`config.mk`:
```
export PLATFORM = asap7
export DESIGN_NAME = pc_fetch_unit
export DESIGN_NICKNAME = d
export VERILOG_FILES = /design/src/rtl/pc_fetch_unit_pkg.sv /design/src/rtl/pc_next_mux.sv /design/src/rtl/pc_fetch_unit.sv
export SDC_FILE = /design/constraint.sdc
export NUM_CORES = 1
export LEC_CHECK = 0
export BUFFER_PORTS_ARGS = -buffer_cell BUFx2_ASAP7_75t_R
export CORE_ASPECT_RATIO = 0.5
export CORE_MARGIN = 1.2
export CORE_UTILIZATION = 31
export CORNER = TC
export DETAILED_ROUTE_END_ITERATION = 6
export GPL_TIMING_DRIVEN = 0
export PLACE_DENSITY = 0.6
export SYNTH_ARGS = -nofsm -noshare
export SYNTH_HDL_FRONTEND = slang
export SYNTH_SLANG_ARGS = --single-unit
```
`constraint.sdc`:
```
# times in ps, capacitances in fF
create_clock -name i_clk -period 370 [get_ports i_clk]
set_input_delay 55.5 -clock i_clk [delete_from_list [all_inputs] [get_ports i_clk]]
set_output_delay 55.5 -clock i_clk [all_outputs]
set_load 1 [all_outputs]
```
`src/rtl/pc_fetch_unit_pkg.sv`:
```
// Shared definitions for the PC stage and its neighbours.
// Holds FSM encoding, PC width default, reset value and increment.
package pc_fetch_unit_pkg;

    localparam int                BITS_SIZE = 32;
    localparam int                PC_INC    = 4;
    localparam logic [BITS_SIZE-1:0] PC_RESET = 32'h0000_0000;

    typedef enum logic [1:0] {
        ST_IDLE = 2'd0,
        ST_RUN  = 2'd1,
        ST_STEP = 2'd2,
        ST_HALT = 2'd3
    } fetch_state_e;

    // Drop the two low address bits so the PC stays word aligned.
    function automatic logic [BITS_SIZE-1:0] align_word(
        input logic [BITS_SIZE-1:0] addr
    );
        return {addr[BITS_SIZE-1:2], 2'b00};
    endfunction

endpackage

```
`src/rtl/pc_next_mux.sv`:
```
// Next-PC select: branch > jump-reg > jump > sequential > hold.
// In: upd_en, stall, halt, redirect requests and targets, pc, pc4.
// Out: o_pc_next (aligned), o_load (PC register enable), o_redirect.
module pc_next_mux #(
    parameter int BITS_SIZE = 32
) (
    input  logic                 i_upd_en,
    input  logic                 i_stall,
    input  logic                 i_halt,
    input  logic                 i_branch_taken,
    input  logic [BITS_SIZE-1:0] i_pc_branch,
    input  logic                 i_jump_reg,
    input  logic [BITS_SIZE-1:0] i_pc_jreg,
    input  logic                 i_jump,
    input  logic [BITS_SIZE-1:0] i_pc_jump,
    input  logic [BITS_SIZE-1:0] i_pc,
    input  logic [BITS_SIZE-1:0] i_pc4,
    output logic [BITS_SIZE-1:0] o_pc_next,
    output logic                 o_load,
    output logic                 o_redirect
);

    logic seq_adv;

    assign o_redirect = i_upd_en
                      & (i_branch_taken | i_jump_reg | i_jump);

    // Sequential advance is blocked by a stall or a HALT at o_pc.
    assign seq_adv = i_upd_en & ~i_stall & ~i_halt;

    assign o_load = o_redirect | seq_adv;

    always_comb begin
        o_pc_next = i_pc;
        if (i_upd_en) begin
            if (i_branch_taken) begin
                o_pc_next = {i_pc_branch[BITS_SIZE-1:2], 2'b00};
            end else if (i_jump_reg) begin
                o_pc_next = {i_pc_jreg[BITS_SIZE-1:2], 2'b00};
            end else if (i_jump) begin
                o_pc_next = {i_pc_jump[BITS_SIZE-1:2], 2'b00};
            end else if (seq_adv) begin
                o_pc_next = {i_pc4[BITS_SIZE-1:2], 2'b00};
            end
        end
    end

endmodule

```
`src/rtl/pc_fetch_unit.sv`:
```
// Program-counter stage: PC register, run/step/halt FSM, fetch counter.
// Ports: debug controls (start/step_mode/step), hazard stall, ID-stage
// redirects with targets, halt detect; outputs pc, pc4, valid, flush,
// halted and fetch count.
module pc_fetch_unit #(
    parameter int BITS_SIZE = pc_fetch_unit_pkg::BITS_SIZE,
    parameter logic [BITS_SIZE-1:0] PC_RESET =
        pc_fetch_unit_pkg::PC_RESET,
    parameter int PC_INC = pc_fetch_unit_pkg::PC_INC
) (
    input  logic                 i_clk,
    input  logic                 i_reset,
    input  logic                 i_start,
    input  logic                 i_step_mode,
    input  logic                 i_step,
    input  logic                 i_stall,
    input  logic                 i_branch_taken,
    input  logic [BITS_SIZE-1:0] i_pc_branch,
    input  logic                 i_jump,
    input  logic [BITS_SIZE-1:0] i_pc_jump,
    input  logic                 i_jump_reg,
    input  logic [BITS_SIZE-1:0] i_pc_jreg,
    input  logic                 i_halt_detected,
    output logic [BITS_SIZE-1:0] o_pc,
    output logic [BITS_SIZE-1:0] o_pc4,
    output logic                 o_valid,
    output logic                 o_flush,
    output logic                 o_halted,
    output logic [BITS_SIZE-1:0] o_fetch_count
);

    import pc_fetch_unit_pkg::*;

    localparam logic [BITS_SIZE-1:0] INC_W = BITS_SIZE'(PC_INC);

    fetch_state_e         state_q;
    fetch_state_e         state_d;
    logic [BITS_SIZE-1:0] pc_q;
    logic [BITS_SIZE-1:0] pc_next;
    logic [BITS_SIZE-1:0] count_q;
    logic                 halted_q;
    logic                 upd_en;
    logic                 load;
    logic                 redirect;
    logic                 halt_go;

    pc_next_mux #(
        .BITS_SIZE (BITS_SIZE)
    ) u_next_mux (
        .i_upd_en       (upd_en),
        .i_stall        (i_stall),
        .i_halt         (i_halt_detected),
        .i_branch_taken (i_branch_taken),
        .i_pc_branch    (i_pc_branch),
        .i_jump_reg     (i_jump_reg),
        .i_pc_jreg      (i_pc_jreg),
        .i_jump         (i_jump),
        .i_pc_jump      (i_pc_jump),
        .i_pc           (pc_q),
        .i_pc4          (o_pc4),
        .o_pc_next      (pc_next),
        .o_load         (load),
        .o_redirect     (redirect)
    );

    // A HALT only takes effect if it is on the correct path and the
    // pipeline is not stalled.
    assign halt_go = upd_en & i_halt_detected & ~redirect & ~i_stall;

    // State register
    always_ff @(posedge i_clk) begin
        if (i_reset) begin
            state_q <= ST_IDLE;
        end else begin
            state_q <= state_d;
        end
    end

    // Next-state logic
    always_comb begin
        state_d = state_q;
        unique case (state_q)
            ST_IDLE: begin
                if (i_start) begin
                    state_d = i_step_mode ? ST_STEP : ST_RUN;
                end
            end
            ST_RUN: begin
                if (halt_go) begin
                    state_d = ST_HALT;
                end else if (i_step_mode) begin
                    state_d = ST_STEP;
                end
            end
            ST_STEP: begin
                if (halt_go) begin
                    state_d = ST_HALT;
                end else if (!i_step_mode) begin
                    state_d = ST_RUN;
                end
            end
            ST_HALT: begin
                state_d = ST_HALT;
            end
            default: begin
                state_d = ST_IDLE;
            end
        endcase
    end

    // Output logic
    always_comb begin
        upd_en = 1'b0;
        unique case (state_q)
            ST_RUN:  upd_en = 1'b1;
            ST_STEP: upd_en = i_step;
            default: upd_en = 1'b0;
        endcase
    end

    // PC register, fetch counter and halted flag
    always_ff @(posedge i_clk) begin
        if (i_reset) begin
            pc_q     <= PC_RESET;
            count_q  <= '0;
            halted_q <= 1'b0;
        end else begin
            if (load) begin
                pc_q    <= pc_next;
                count_q <= count_q + 1'b1;
            end
            halted_q <= (state_d == ST_HALT);
        end
    end

    assign o_pc          = pc_q;
    assign o_pc4         = pc_q + INC_W;
    assign o_flush       = redirect;
    assign o_valid       = upd_en & ~i_stall & ~redirect
                         & ~i_halt_detected;
    assign o_halted      = halted_q;
    assign o_fetch_count = count_q;

endmodule

```
---- Word level (Yosys, flattened, before mapping) ----
Index checks and enable logic that the tools add are counted.
word-level totals
  bits in registers ....................... 67
  output and inout bits ................... 99
cells by class
  add/subtract/negate cells ............... 2
  equal/unequal tests ..................... 4
  bitwise logic cells ..................... 14
  reductions and logical operators ........ 3
  muxes and demuxes ....................... 12
operators by type and width
  kind                                                             number
  32-bit 2-to-1 mux                                                4
  32-bit by 1-bit adder with 32-bit output, second input constant  1
  32-bit by 3-bit adder with 32-bit output, second input constant  1
  2-bit 2-to-1 mux                                                 6
  1-bit bitwise AND                                                8
  2-bit case mux with 4 select lines                               1
  2-bit == test, second input constant                             3
  4-bit nonzero test                                               1
  1-bit NOT                                                        3
  1-bit bitwise OR                                                 3
  3-bit AND reduction                                              1
  2-bit by 1-bit == test with 1-bit output, second input constant  1
  2-bit zero test                                                  1
  1-bit case mux with 2 select lines                               1

---- Logic depth before layout (Yosys ltp) ----
Gate-level depths: netlist of run 1.
  word-level depth ........................ 9
  gate-level depth with buffers ........... 8

---- Hierarchy ----
From an unflattened synthesis of run 1, not the netlist that was laid out.
second synthesis, totals
  cells, all modules ...................... 611
  area, all modules ....................... 73.337 um^2
by module, submodules not included
  module         seq. area each (um^2)  instances  cells each  area an instance (um^2)
  pc_fetch_unit  19.537                 1          419         51.846
  pc_next_mux    0.000                  1          192         21.491

---- Least setup slack after synthesis of run 1 ----
OpenSTA, ideal clock, no wires.
  path kind ............................... reg-to-output
  start ................................... register pc_q[2], in the netlist o_pc[2]
  end ..................................... output port o_pc4[28]
  required time ........................... 314.5 ps
  data arrival time ....................... 286.6 ps
  buffers on the path ..................... 1
  path slack .............................. 27.9 ps
  stages on the path, launching flop included .. 7
  cells stage by stage .................... DFFHQNx1 -> BUFx4f -> OR5x1 -> OR3x1 -> OR3x2 -> OR4x1 -> AO22x1
on the way
  cells in the longest elaborated chain, start to end .. 1
ends and longest elaborated chain
  what                                      line                  RTL
  from (decl)                               pc_fetch_unit.sv:38   logic [BITS_SIZE-1:0] pc_q;
  from (signal assigned)                    pc_fetch_unit.sv:129  pc_q <= pc_next;
  32-bit by 3-bit adder with 32-bit output  pc_fetch_unit.sv:137  assign o_pc4 = pc_q + INC_W;
  to (decl)                                 pc_fetch_unit.sv:25   output logic [BITS_SIZE-1:0] o_pc4,
Every way passes these cells.

---- Worst setup path in the final report of run 1 ----
  start ................................... register pc_q[19], in the netlist o_pc[19]
  end ..................................... output port o_pc4[27]
Same word-level chain as after synthesis.

==> summary.md, run 1 <==
| Metric | Value |
|---|---|
| Status | `complete, but fails checks` |
| Failing checks | `negative setup slack` |
| CP Max Fanout | `5` |
| Diodes inserted | `0` |
| GRT Total Usage | `0.09873` |
| Pwr per Cell Area | `6610 nW/um^2` |
| DRC violation count after routing | `0` |
| H-tree levels | `3` |
| Maximum vdd drop | `around 0.0032 V` |
| Worst EP arrival | `340 ps` |
| Hold_ws | `23.22 ps` |
| Die Y | `about 13 um` |
| Total power draw | `625.1 uW` |
| Routed wl M3 | `1.212 mm` |
| Hold Path Stages | `2` |
| Via count | `about 7,300` |
| Reg2reg setup slack | `17 ps` |
| Clock Latency Late Sink | `between 50 and 60 ps` |
| Remaining global-route overflow | `0` |
| Most common cell after layout, fill and taps aside | `BUFx2` |
| Vias in the first global route | `about 6,600` |
| Unrepaired setup endpoints after global routing | `yes` |
| Final Hold Fails | `0` |
| Actual slew at the worst max-slew pin | `89.06 ps` |
| Mapped cell area | `approximately 71 sq um` |
| Pin count of the biggest net entering global routing | `12` |
| Reg2Reg Capture Point | `o_fetch_count[30]` |
| M2 wire length | `934 um` |
| Layout cell share with drive strength beyond 1 | `0.4959` |
| CTS Buffer Depth | `2` |
| Routed vias/inst | `7.752` |
| M4 routed WL | `264 um` |
| Slew headroom | `0.7217` |
| Clock Skew | `4.150 ps` |
| Hold Startpoint | `i_step_mode` |
| Area grow syn2layout | `33.95%` |
| Pre-Repair DR Iteration Count | `4` |
| IO buf count | `193` |
| Leading cell types in the layout, fill and taps excluded | `210 x BUFx2, 85 x INVx1, 65 x DFFHQNx1, 62 x BUFx3, 53 x OR3x1` |
| Post-synthesis sequential area ratio | `0.2685` |
| MaxCap Viol Count | `0` |
| Starting density of the core | `0.3234` |
| DP HPWL | `1.997 mm` |
| Crit path launch type | `flop` |
| Peak Freq | `2531 MHz` |
| Wire length per cell | `2.787 um` |
| Setup TNS Final | `-171.9 ps` |
| Clock Root Buffer | `BUFx8` |
| Pleak | `0.09345 uW` |
| Post-Place Cell Area | `87.01 sq um` |
| Fin area | `94.57 sq um` |
| Clock Sink Count | `65` |
| Final net count | `between 900 and 1,000` |
| # rows | `38` |
| Io pins | `205` |
| Cells after Synth | `around 610` |
| First-pass GRT wire length | `3.698 mm` |
| Kind of critical path | `reg -> out` |
| Max-slew violation count | `0` |
| Final period util | `1.068` |
| Hold crit path type | `in -> reg` |
| Warnings, synthesis | `1` |
| Global placement routability congestion | `0.5825` |
| Routed WL | `2.617 mm` |
| Final ANT Viol Nets | `0` |
| Worst EP required | `around 310 ps` |
| Yosys reg bits | `65` |
| Core area | `218.3 sq um` |
| Fin crit period | `395.1 ps` |
| Initial DRC Count | `164` |
| Die X | `23.74 um` |
| CTS tree | `done` |
| Setup WS post-layout | `-25.14 ps` |
| # setup viols final | `14` |
| CTS Buf Count | `9` |
| FF-to-FF Start | `o_fetch_count[2]` |
| Syn_area_per_cell | `0.1163 sq um` |
| Worst-path clk slew | `15 ps` |
| Die area | `between 300 and 400 sq um` |
| R2R depth | `7` |
| Worst Hold End | `state_q[1]` |
| Synth unique cells | `38` |
| DR top layer | `M5` |
| Worst Setup End Kind | `output pin` |
-- power by group --
group	leakage, uW	internal, uW	switching (uW)	total (uW)
Clock	0.00331	118	85.8	204
Combinational	0.0757	95.0	87.7	183
Sequential	0.0144	226	11.8	238
-- state kept, by name, summed over array words and instances (netlist names) --
signal         count
o_halted           1
state_q            2
o_pc              30
o_fetch_count     32
-- cell families after synthesis --
logic type	after synthesis	share of synthesized area
buffers and inverters	125	0.09459
AO/OA/AOI/OAI	181	0.3077
flip-flops	65	0.2685
AND/OR/NAND/NOR	217	0.2877
XOR/XNOR	18	0.04089
other	1	0.0006196
-- worst max-delay path by stage --
stage                     slack, ps     start   endpoint
after floorplan                  28   o_pc[2]  o_pc4[28]
after global placement           -5   o_pc[3]  o_pc4[28]
after detailed placement         -5   o_pc[2]  o_pc4[28]
after CTS                       -40   o_pc[2]  o_pc4[25]
after global routing            -34  o_pc[19]  o_pc4[27]
final                           -25  o_pc[19]  o_pc4[27]
-- per-stage QoR --
stage               cells  utilization  worst slack (ps)
floorplan             610            -             27.94
global placement      879       0.3986            -5.433
detailed placement    879       0.3986            -5.453
CTS                   920       0.4231            -40.33
global route          939       0.4332            -33.75
finish                939       0.4332            -25.14
-- area by class of cell --
| class | instances | area, sq um |
|---|---|---|
| clock inverter | 4 | 0.2916 |
| buffer | 38 | 2.770 |
| tap | 76 | 2.216 |
| multi-input combinational | 416 | 45.48 |
| inverter | 85 | 3.718 |
| tie | 4 | 0.1750 |
| sequential | 65 | 18.95 |
| timing repair buffer | 240 | 18.84 |
| clock buffer | 11 | 2.129 |
| fill | 1195 | 123.7 |
-- timing repair --
action | CTS | global route
gates resized for setup | 20 | 18
setup endpoints to repair | 15 | 23
hold buffers | 0 | 0
pin swaps | 17 | 31
setup buffers | 27 | 21
-- critical path: stages, from the launching register on --
cell      delay [ps]
DFFHQNx1          66
OR4x1             44
OR4x1             43
OR3x2             42
BUFx6f            21
OR3x1             34
NAND2x1           14
BUFx3             19
-- synth_stat cells --
library cell	count	area, sq um
AO22x1	5	0.6561
AND4x1	8	0.8165
AND2x2	23	2.012
AND5x1	9	1.050
AOI211x1	5	0.8748
NAND2x1	10	0.8748
AO221x1	12	1.750
AO31x2	1	0.2333
OR5x1	7	0.8165
OA22x2	7	1.021
AO222x2	4	0.6998
INVx1	85	3.718
AOI21x1	11	1.283
AO211x2	1	0.2333
XOR2x2	1	0.1604
OR2x2	17	1.487
OR3x2	1	0.1021
OR3x1	53	4.636
OA21x2	33	3.368
AO32x1	5	0.5832
BUFx4f	1	0.1166
OAI21x1	14	1.633
OA222x2	1	0.1750
TIELOx1	1	0.04374
OAI22x1	1	0.1458
OA31x2	4	0.8748
NAND3x1	1	0.1604
AOI22x1	3	0.4374
BUFx2	39	2.843
NOR2x1	34	2.974
AOI221x1	6	1.225
DFFHQNx1	65	18.95
AND3x1	25	2.187
OA211x2	20	2.333
XNOR2x2	17	2.726
AO21x1	48	4.199
OR4x1	25	2.552
NOR3x1	4	0.6415
-- layer usage --
metal  up-vias  global-route usage
M1        2683                   -
M2        3808              0.2024
M3         593              0.1987
M4         195             0.03637
M5           0             0.04573
M6           0                   0
M7           -                   0
(Power assumes the default switching activity.)
==> inputs of run 2 (changes only) <==
- CORE_ASPECT_RATIO: 0.5 -> 1.25
==> run 2 against run 1 <==
Against the previous run:
- the flow still finishes with violations (negative setup slack)
- non-clock buffer count decreased by 2
- cell count is 4.7% higher
- clock-buffer cell count increased by 2
- utilization fell by 0.11 points
- register-to-register slack hardly changed
- largest power group unchanged
==> summary.md, run 2 (synthesis gave the netlist of run 1 again) <==
| Metric | Value |
|---|---|
| Unrepaired setup endpoints after global routing | `yes` |
| Clock Root Buffer | `BUFx4` |
| Max-slew violation count | `0 (unchanged)` |
| Fin area | `95.70 sq um (+1.2%)` |
| Core area | `221.5 sq um (+1.4%)` |
| Most common cell after layout, fill and taps aside | `BUFx2` |
| Die Y | `19.27 um (+47%)` |
| Routed vias/inst | `7.217 (-6.9%)` |
| Clock Skew | `4.087 ps (-0.06283 ps)` |
| MaxCap Viol Count | `0 (unchanged)` |
| Io pins | `205 (unchanged)` |
| CTS Buffer Depth | `2 (unchanged)` |
| Setup WS post-layout | `-41.69 ps (-16.55 ps)` |
| Pre-CTS setup slack | `-8.632 ps (-3.179 ps)` |
| # setup viols final | `22 (+8)` |
| Peak Freq | `2429 MHz (-4.0%)` |
| GR peak layer | `M2` |
| GRT Total Usage | `0.1001 (+0.001388)` |
| Wire length per cell | `2.665 um (-4.4%)` |
| Maximum vdd drop | `0.002283 V (-28%)` |
| IO buf count | `193 (unchanged)` |
| Final ANT Viol Nets | `0 (unchanged)` |
| Diodes inserted | `0 (unchanged)` |
| Clock Latency Late Sink | `65 ps (+9 ps)` |
| Worst EP arrival | `356 ps (+17 ps)` |
| Final Hold Fails | `0 (unchanged)` |
| Final period util | `1.113 (+0.04472)` |
| Fin crit period | `411.7 ps (+16.55 ps)` |
| CTS tree | `done` |
| M4 usage | `0.04827 (+0.01189)` |
| Actual slew at the worst max-slew pin | `91.40 ps (+2.343 ps)` |
| Slew headroom | `0.7144 (-0.007320)` |
| DP HPWL | `2.015 mm (+0.90%)` |
| Die X | `15.90 um (-33%)` |
| M2 GRT Util | `0.2154 (+0.01296)` |
| Pleak | `0.09293 uW (-0.55%)` |
| Reg2reg setup slack | `18 ps (about the same)` |
| DRC violation count after routing | `0 (unchanged)` |
| Routed WL | `2.620 mm (+0.11%)` |
| Remaining global-route overflow | `0 (unchanged)` |
| Area grow syn2layout | `35.56%` |
| Leading cell types in the layout, fill and taps excluded | `209 x BUFx2, 85 x INVx1, 64 x DFFHQNx1, 62 x BUFx3, 51 x OR3x1` |
| Hold_ws | `10.84 ps (-12.38 ps)` |
| CTS Buf Count | `9 (unchanged)` |
| Die area | `306.4 sq um (-1.3%)` |
| Initial DRC Count | `138 (-16%)` |
| Total power draw | `621.1 uW (-0.64%)` |
| Clock Sink Count | `65 (unchanged)` |
| Vias in the first global route | `6,311 (-4.9%)` |
| H-tree levels | `3 (unchanged)` |
| Pre-Repair DR Iteration Count | `4 (unchanged)` |
| Global placement routability congestion | `0.6028 (+3.5%)` |
| # hold bufs at CTS | `0 (unchanged)` |
| Starting density of the core | `0.3188 (-0.004621)` |
| Worst Setup End Kind | `output pin` |
| Final net count | `963 (-0.21%)` |
| Failing checks | `negative setup slack` |
| Pwr per Cell Area | `6489 nW/um^2 (-1.8%)` |
| Worst-path clk slew | `24 ps (+8 ps)` |
| Hold crit path type | `in -> reg` |
| Crit path launch type | `flop` |
| Pin count of the biggest net entering global routing | `12 (unchanged)` |
| Kind of critical path | `reg -> out` |
| Worst EP required | `315 ps (about the same)` |
| Via count | `7,094 (-2.5%)` |
| Post-Place Cell Area | `88.35 sq um (+1.5%)` |
| GRT M3 Usage | `0.1928 (-0.005856)` |
| Status | `complete, but fails checks` |
| CP Max Fanout | `4 (-1)` |
| Layout cell share with drive strength beyond 1 | `0.5017 (+0.005798)` |
| # rows | `61 (+61%)` |
| First-pass GRT wire length | `3.684 mm (-0.38%)` |
| Max FFs per register | `32 (unchanged)` |
## run 2: changes by cell type in the layout (fill, tap and decap cells not counted), moves of 2 or more
cell and delta:
NOR2x1 -2, OR3x2 +2, INVx3 -2, BUFx8 -9, BUFx4 +9, NOR2x2 +2, OR3x1 -2
## run 2: final cells by class
| class | instances | area, sq um |
|---|---|---|
| Buffer | 38 | 2.770 |
| Clock buffer | 13 | 2.114 |
| Clock inverter | 2 | 0.1458 |
| Fill cell | 1275 | 125.8 |
| Inverter | 85 | 3.718 |
| Multi-Input combinational cell | 416 | 45.64 |
| Sequential cell | 65 | 18.97 |
| Tap cell | 122 | 3.558 |
| Tie cell | 4 | 0.1750 |
| Timing Repair Buffer | 238 | 18.62 |
## run 2: worst paths after layout
path,start,end,cells past startpoint
setup / recovery,o_pc[18],o_pc4[31],7
setup reg to reg,o_fetch_count[2],o_fetch_count[30],7
hold reg to reg,o_fetch_count[7],o_fetch_count[7],1
hold / removal,i_step_mode,state_q[1],2
## run 2: metrics by stage
stage	TNS, ps	instances	utilization
3_3_place_gp	-7.273	925	0.3990
4_1_cts	-754.4	958	0.4189
5_1_grt	-654.9	983	0.4322
2_1_floorplan	0	610	-
3_5_place_dp	-8.632	925	0.3990
6_report	-465.6	983	0.4322
## run 2: power breakdown
part / leakage (uW) / switching (uW) / internal (uW)
registers: 0.0144 / 12.3 / 224
clock network: 0.00310 / 86.3 / 116
logic: 0.0754 / 86.6 / 95.7
total: 0.0929 / 185 / 436
## run 2: repair_timing
| item | 4_1_cts | 5_1_grt |
|---|---|---|
| pin swaps | 10 | 20 |
| setup buffers | 19 | 26 |
| endpoints found under the setup margin | 22 | 25 |
| gates resized for setup | 14 | 28 |
## run 2: worst max-delay path, stage by stage (launching register included)
cell,delay [ps]
DFFHQNx1,66
BUFx3,28
OR4x1,44
OR3x1,40
OR3x1,40
OR3x1,35
AND2x2,21
BUFx3,17
## run 2: layer usage
layer / wire length, um / up-vias / part of all wire
M3: 1210 / 533 / 0.46
M4: 335 / 120 / 0.13
M1: - / 2680 / -
M5: 143 / 2 / 0.055
M2: 925 / 3759 / 0.35
M7: 0 / - / 0
M6: 5 / 0 / 0.0019
==> inputs of run 3 (changes only) <==
- ABC_AREA: default -> 1
- PLACE_DENSITY: 0.6 -> 0.59
- SLEW_MARGIN: default -> 20
==> run 3 against run 2 <==
Against the previous run:
- the flow still finishes with violations (negative setup slack)
- global-route usage shrank 1.4 points
- fmax increased by 11%
- total power is 9.1% higher
- clock power is 16% lower
- register-to-register slack improved by 52 ps
- clock-buffer cell count shrank 2
- first-iteration DRC count fell by 41%
- area after synthesis increased by 22%
- critical endpoint is now o_pc4[12]
==> summary.md, run 3 <==
| Metric | Value |
|---|---|
| Status | `complete, but fails checks` |
| Failing checks | `negative setup slack` |
| Syn_area_per_cell | `0.1103 sq um (-5.2%)` |
| Worst-path clk slew | `25 ps (about the same)` |
| Peak Freq | `2697 MHz (+11%)` |
| Unrepaired setup endpoints after global routing | `yes` |
| Vias in the first global route | `7,187 (+14%)` |
| Multi-input logic area | `57.68 sq um (+26%)` |
| Hold_ws | `12.76 ps (+1.920 ps)` |
| Actual slew at the worst max-slew pin | `82.53 ps (-8.872 ps)` |
| Final net count | `1,128 (+17%)` |
| Worst EP arrival | `315 ps (-41 ps)` |
| Kind of critical path | `reg -> out` |
| IO buf count | `191 (-1.0%)` |
| Top_reg_cell synth | `DFFHQNx1` |
| Yosys reg bits | `65 (unchanged)` |
| Crit path buffers/inverters | `3 (+1)` |
| Setup crit end | `o_pc4[12]` |
| CTS Buffer Depth | `2 (unchanged)` |
| Pwr per Cell Area | `6131 nW/um^2 (-5.5%)` |
| Cell taking the most area after synthesis | `DFFHQNx1` |
| Slowest Stage Delay on Critical Path | `71 ps (+5 ps)` |
| DP HPWL | `2.156 mm (+7.0%)` |
| Layout cell share with drive strength beyond 1 | `0.4090 (-0.09278)` |
| Post-synth ARST share | `0 (unchanged)` |
| Die Y | `21.03 um (+9.1%)` |
| Die X | `17.30 um (+8.8%)` |
| Synth cell count leaders | `139 x INVx1, 88 x AOI21x1, 87 x NOR2x1` |
| FF/Latch Area | `19.03 sq um (+0.31%)` |
| Most common cell after layout, fill and taps aside | `BUFx2` |
| Pleak | `0.09644 uW (+3.8%)` |
| Die area | `363.7 sq um (+19%)` |
| Crit-path slowest cell | `DFFHQNx1` |
| DRC violation count after routing | `0 (unchanged)` |
| Remaining global-route overflow | `0 (unchanged)` |
| Starting density of the core | `0.3156 (-0.003218)` |
| R2R depth | `7 (unchanged)` |
| Cells after Synth | `780 (+29%)` |
| Crit. Startpoint | `o_pc[9]` |
| CTS Buf Count | `9 (unchanged)` |
| Clock Latency Late Sink | `65 ps (about the same)` |
| H-tree levels | `3 (unchanged)` |
| Warnings, synthesis | `1 (unchanged)` |
| Synth unique cells | `37 (-2.6%)` |
| CTS tree | `done` |
| CP delay by family, top | `simple AND/OR/NAND/NOR gates` |
| Worst EP required | `315 ps (about the same)` |
| Final period util | `1.002 (-0.1104)` |
| MaxCap Viol Count | `0 (unchanged)` |
| Area grow syn2layout | `28.47%` |
| Global placement routability congestion | `0.5751 (-4.6%)` |
| Routed vias/inst | `6.347 (-12%)` |
| Clock Root Buffer | `BUFx4` |
| FF-to-FF Start | `o_fetch_count[1]` |
| Post-synthesis sequential area ratio | `0.2203 (-0.04818)` |
| Final ANT Viol Nets | `0 (unchanged)` |
| CP Max Fanout | `4 (unchanged)` |
| # setup viols final | `1 (-95%)` |
| Reg2Reg Capture Point | `o_fetch_count[13]` |
| Count leader, synth | `INVx1` |
| Setup WS post-layout | `-0.8460 ps (+40.84 ps)` |
| Wire length per cell | `2.262 um (-15%)` |
| Mapped cell area | `86.04 sq um (+22%)` |
| Clock Skew | `4.774 ps (+0.6862 ps)` |
| Slew headroom | `0.7421 (+0.02773)` |
| Crit path launch type | `flop` |
| Worst Setup End Kind | `output pin` |
| Diodes inserted | `0 (unchanged)` |
| Clock Sink Count | `65 (unchanged)` |
| Routed WL | `2.631 mm (+0.42%)` |
| Pre-Repair DR Iteration Count | `4 (unchanged)` |
| Post-Place Cell Area | `104.1 sq um (+18%)` |
| Leading cell types in the layout, fill and taps excluded | `209 x BUFx2, 134 x INVx1, 88 x AOI21x1, 82 x NOR2x1, 66 x NAND2x1` |
| GRT Total Usage | `0.08630 (-0.01382)` |
| # rows | `68 (+11%)` |
| Hold crit path type | `in -> reg` |
| Reg2reg setup slack | `70 ps (+52 ps)` |
| CP Depth | `8 (+1)` |
| Max-slew violation count | `0 (unchanged)` |
| Fin crit period | `370.8 ps (-40.84 ps)` |
| Io pins | `205 (unchanged)` |
| Pin count of the biggest net entering global routing | `13 (+1)` |
| Core area | `272.6 sq um (+23%)` |
| Fin area | `110.5 sq um (+15%)` |
| Max FFs per register | `32 (unchanged)` |
| Filler cell count | `1,516 (+19%)` |
| Crit path cell chain | `NOR2x1 -> NAND2x1 -> NOR2x2 -> BUFx6f -> AND2x4 -> XOR2x2 -> INVx1 -> BUFx3` |
| Area contributors post-synth | `DFFHQNx1 22%, AOI21x1 12%, NOR2x1 8.8%, OAI21x1 8.4%, NAND2x1 7.6%` |
| Yosys top cell area share | `0.2203 (-0.04818)` |
| Final Hold Fails | `0 (unchanged)` |
| Initial DRC Count | `81 (-41%)` |
| First-pass GRT wire length | `3.861 mm (+4.8%)` |
| Via count | `7,382 (+4.1%)` |
| Maximum vdd drop | `0.002109 V (-7.6%)` |
| Setup TNS Final | `-0.8460 ps (+464.7 ps)` |
## run 3: cell type report
type                            instances  share of cell area
Tie cell                                4            0.001583
Clock inverter                          5            0.003825
Clock buffer                           11             0.01332
Multi-Input combinational cell        531              0.5218
Tap cell                              136             0.03588
Sequential cell                        65              0.1721
Inverter                              141             0.05685
Buffer                                 42             0.03654
Timing Repair Buffer                  228              0.1580
## run 3: per-layer routing
layer / vias to the layer above / track usage / routed length (um)
M1: 2954 / - / -
M2: 3925 / 0.1725 / 952
M3: 388 / 0.1837 / 1288
M4: 115 / 0.02691 / 217
M5: 0 / 0.03507 / 172
M6: 0 / 0 / 0
M7: - / 0 / 0
## run 3: cells by family (layout without fill, tap and decap cells)
kind of cell,after synthesis,in the layout,synth area share
other,1,4,0.0005084
AND/OR/NAND/NOR,260,260,0.2928
flip-flops,65,65,0.2203
AO/OA/AOI/OAI,244,244,0.3171
buffers and inverters,183,427,0.1190
XOR/XNOR,27,27,0.05033
## run 3: metrics by stage
step,util,worst slack [ps],instances,total power (uW)
global route,0.4054,-13.22,1163,701.4
detailed placement,0.3817,15.32,1110,498.7
global placement,0.3817,17.55,1110,498.0
floorplan,-,71.81,783,419.6
finish,0.4054,-0.8460,1163,677.7
CTS,0.3990,-5.090,1150,674.0
## run 3: worst min-delay path by stage
stage                 startpoint                 to  slack [ps]  cells after the start
2_1_floorplan  o_fetch_count[21]  o_fetch_count[21]          61                      1
3_3_place_gp   o_fetch_count[21]  o_fetch_count[21]          64                      1
3_5_place_dp   o_fetch_count[21]  o_fetch_count[21]          65                      1
4_1_cts          i_pc_branch[13]           o_pc[13]          10                      3
5_1_grt          i_pc_branch[14]           o_pc[14]           8                      3
6_report         i_pc_branch[18]           o_pc[18]          13                      3
## run 3: tightest hold or removal path: stages
cell and delay [ps]:
BUFx2 16, OAI22x1 13, AOI21x1 10
## run 3: repair_timing
action | CTS | global route
setup buffers | 24 | 13
gates resized for setup | 13 | 23
hold buffers | 0 | 0
pin swaps | 14 | 20
endpoints found under the setup margin | 22 | 17
## run 3: power by group
group          switching (uW)  internal (uW)
Combinational             135            123
Sequential               21.1            230
Clock                    86.7           82.0
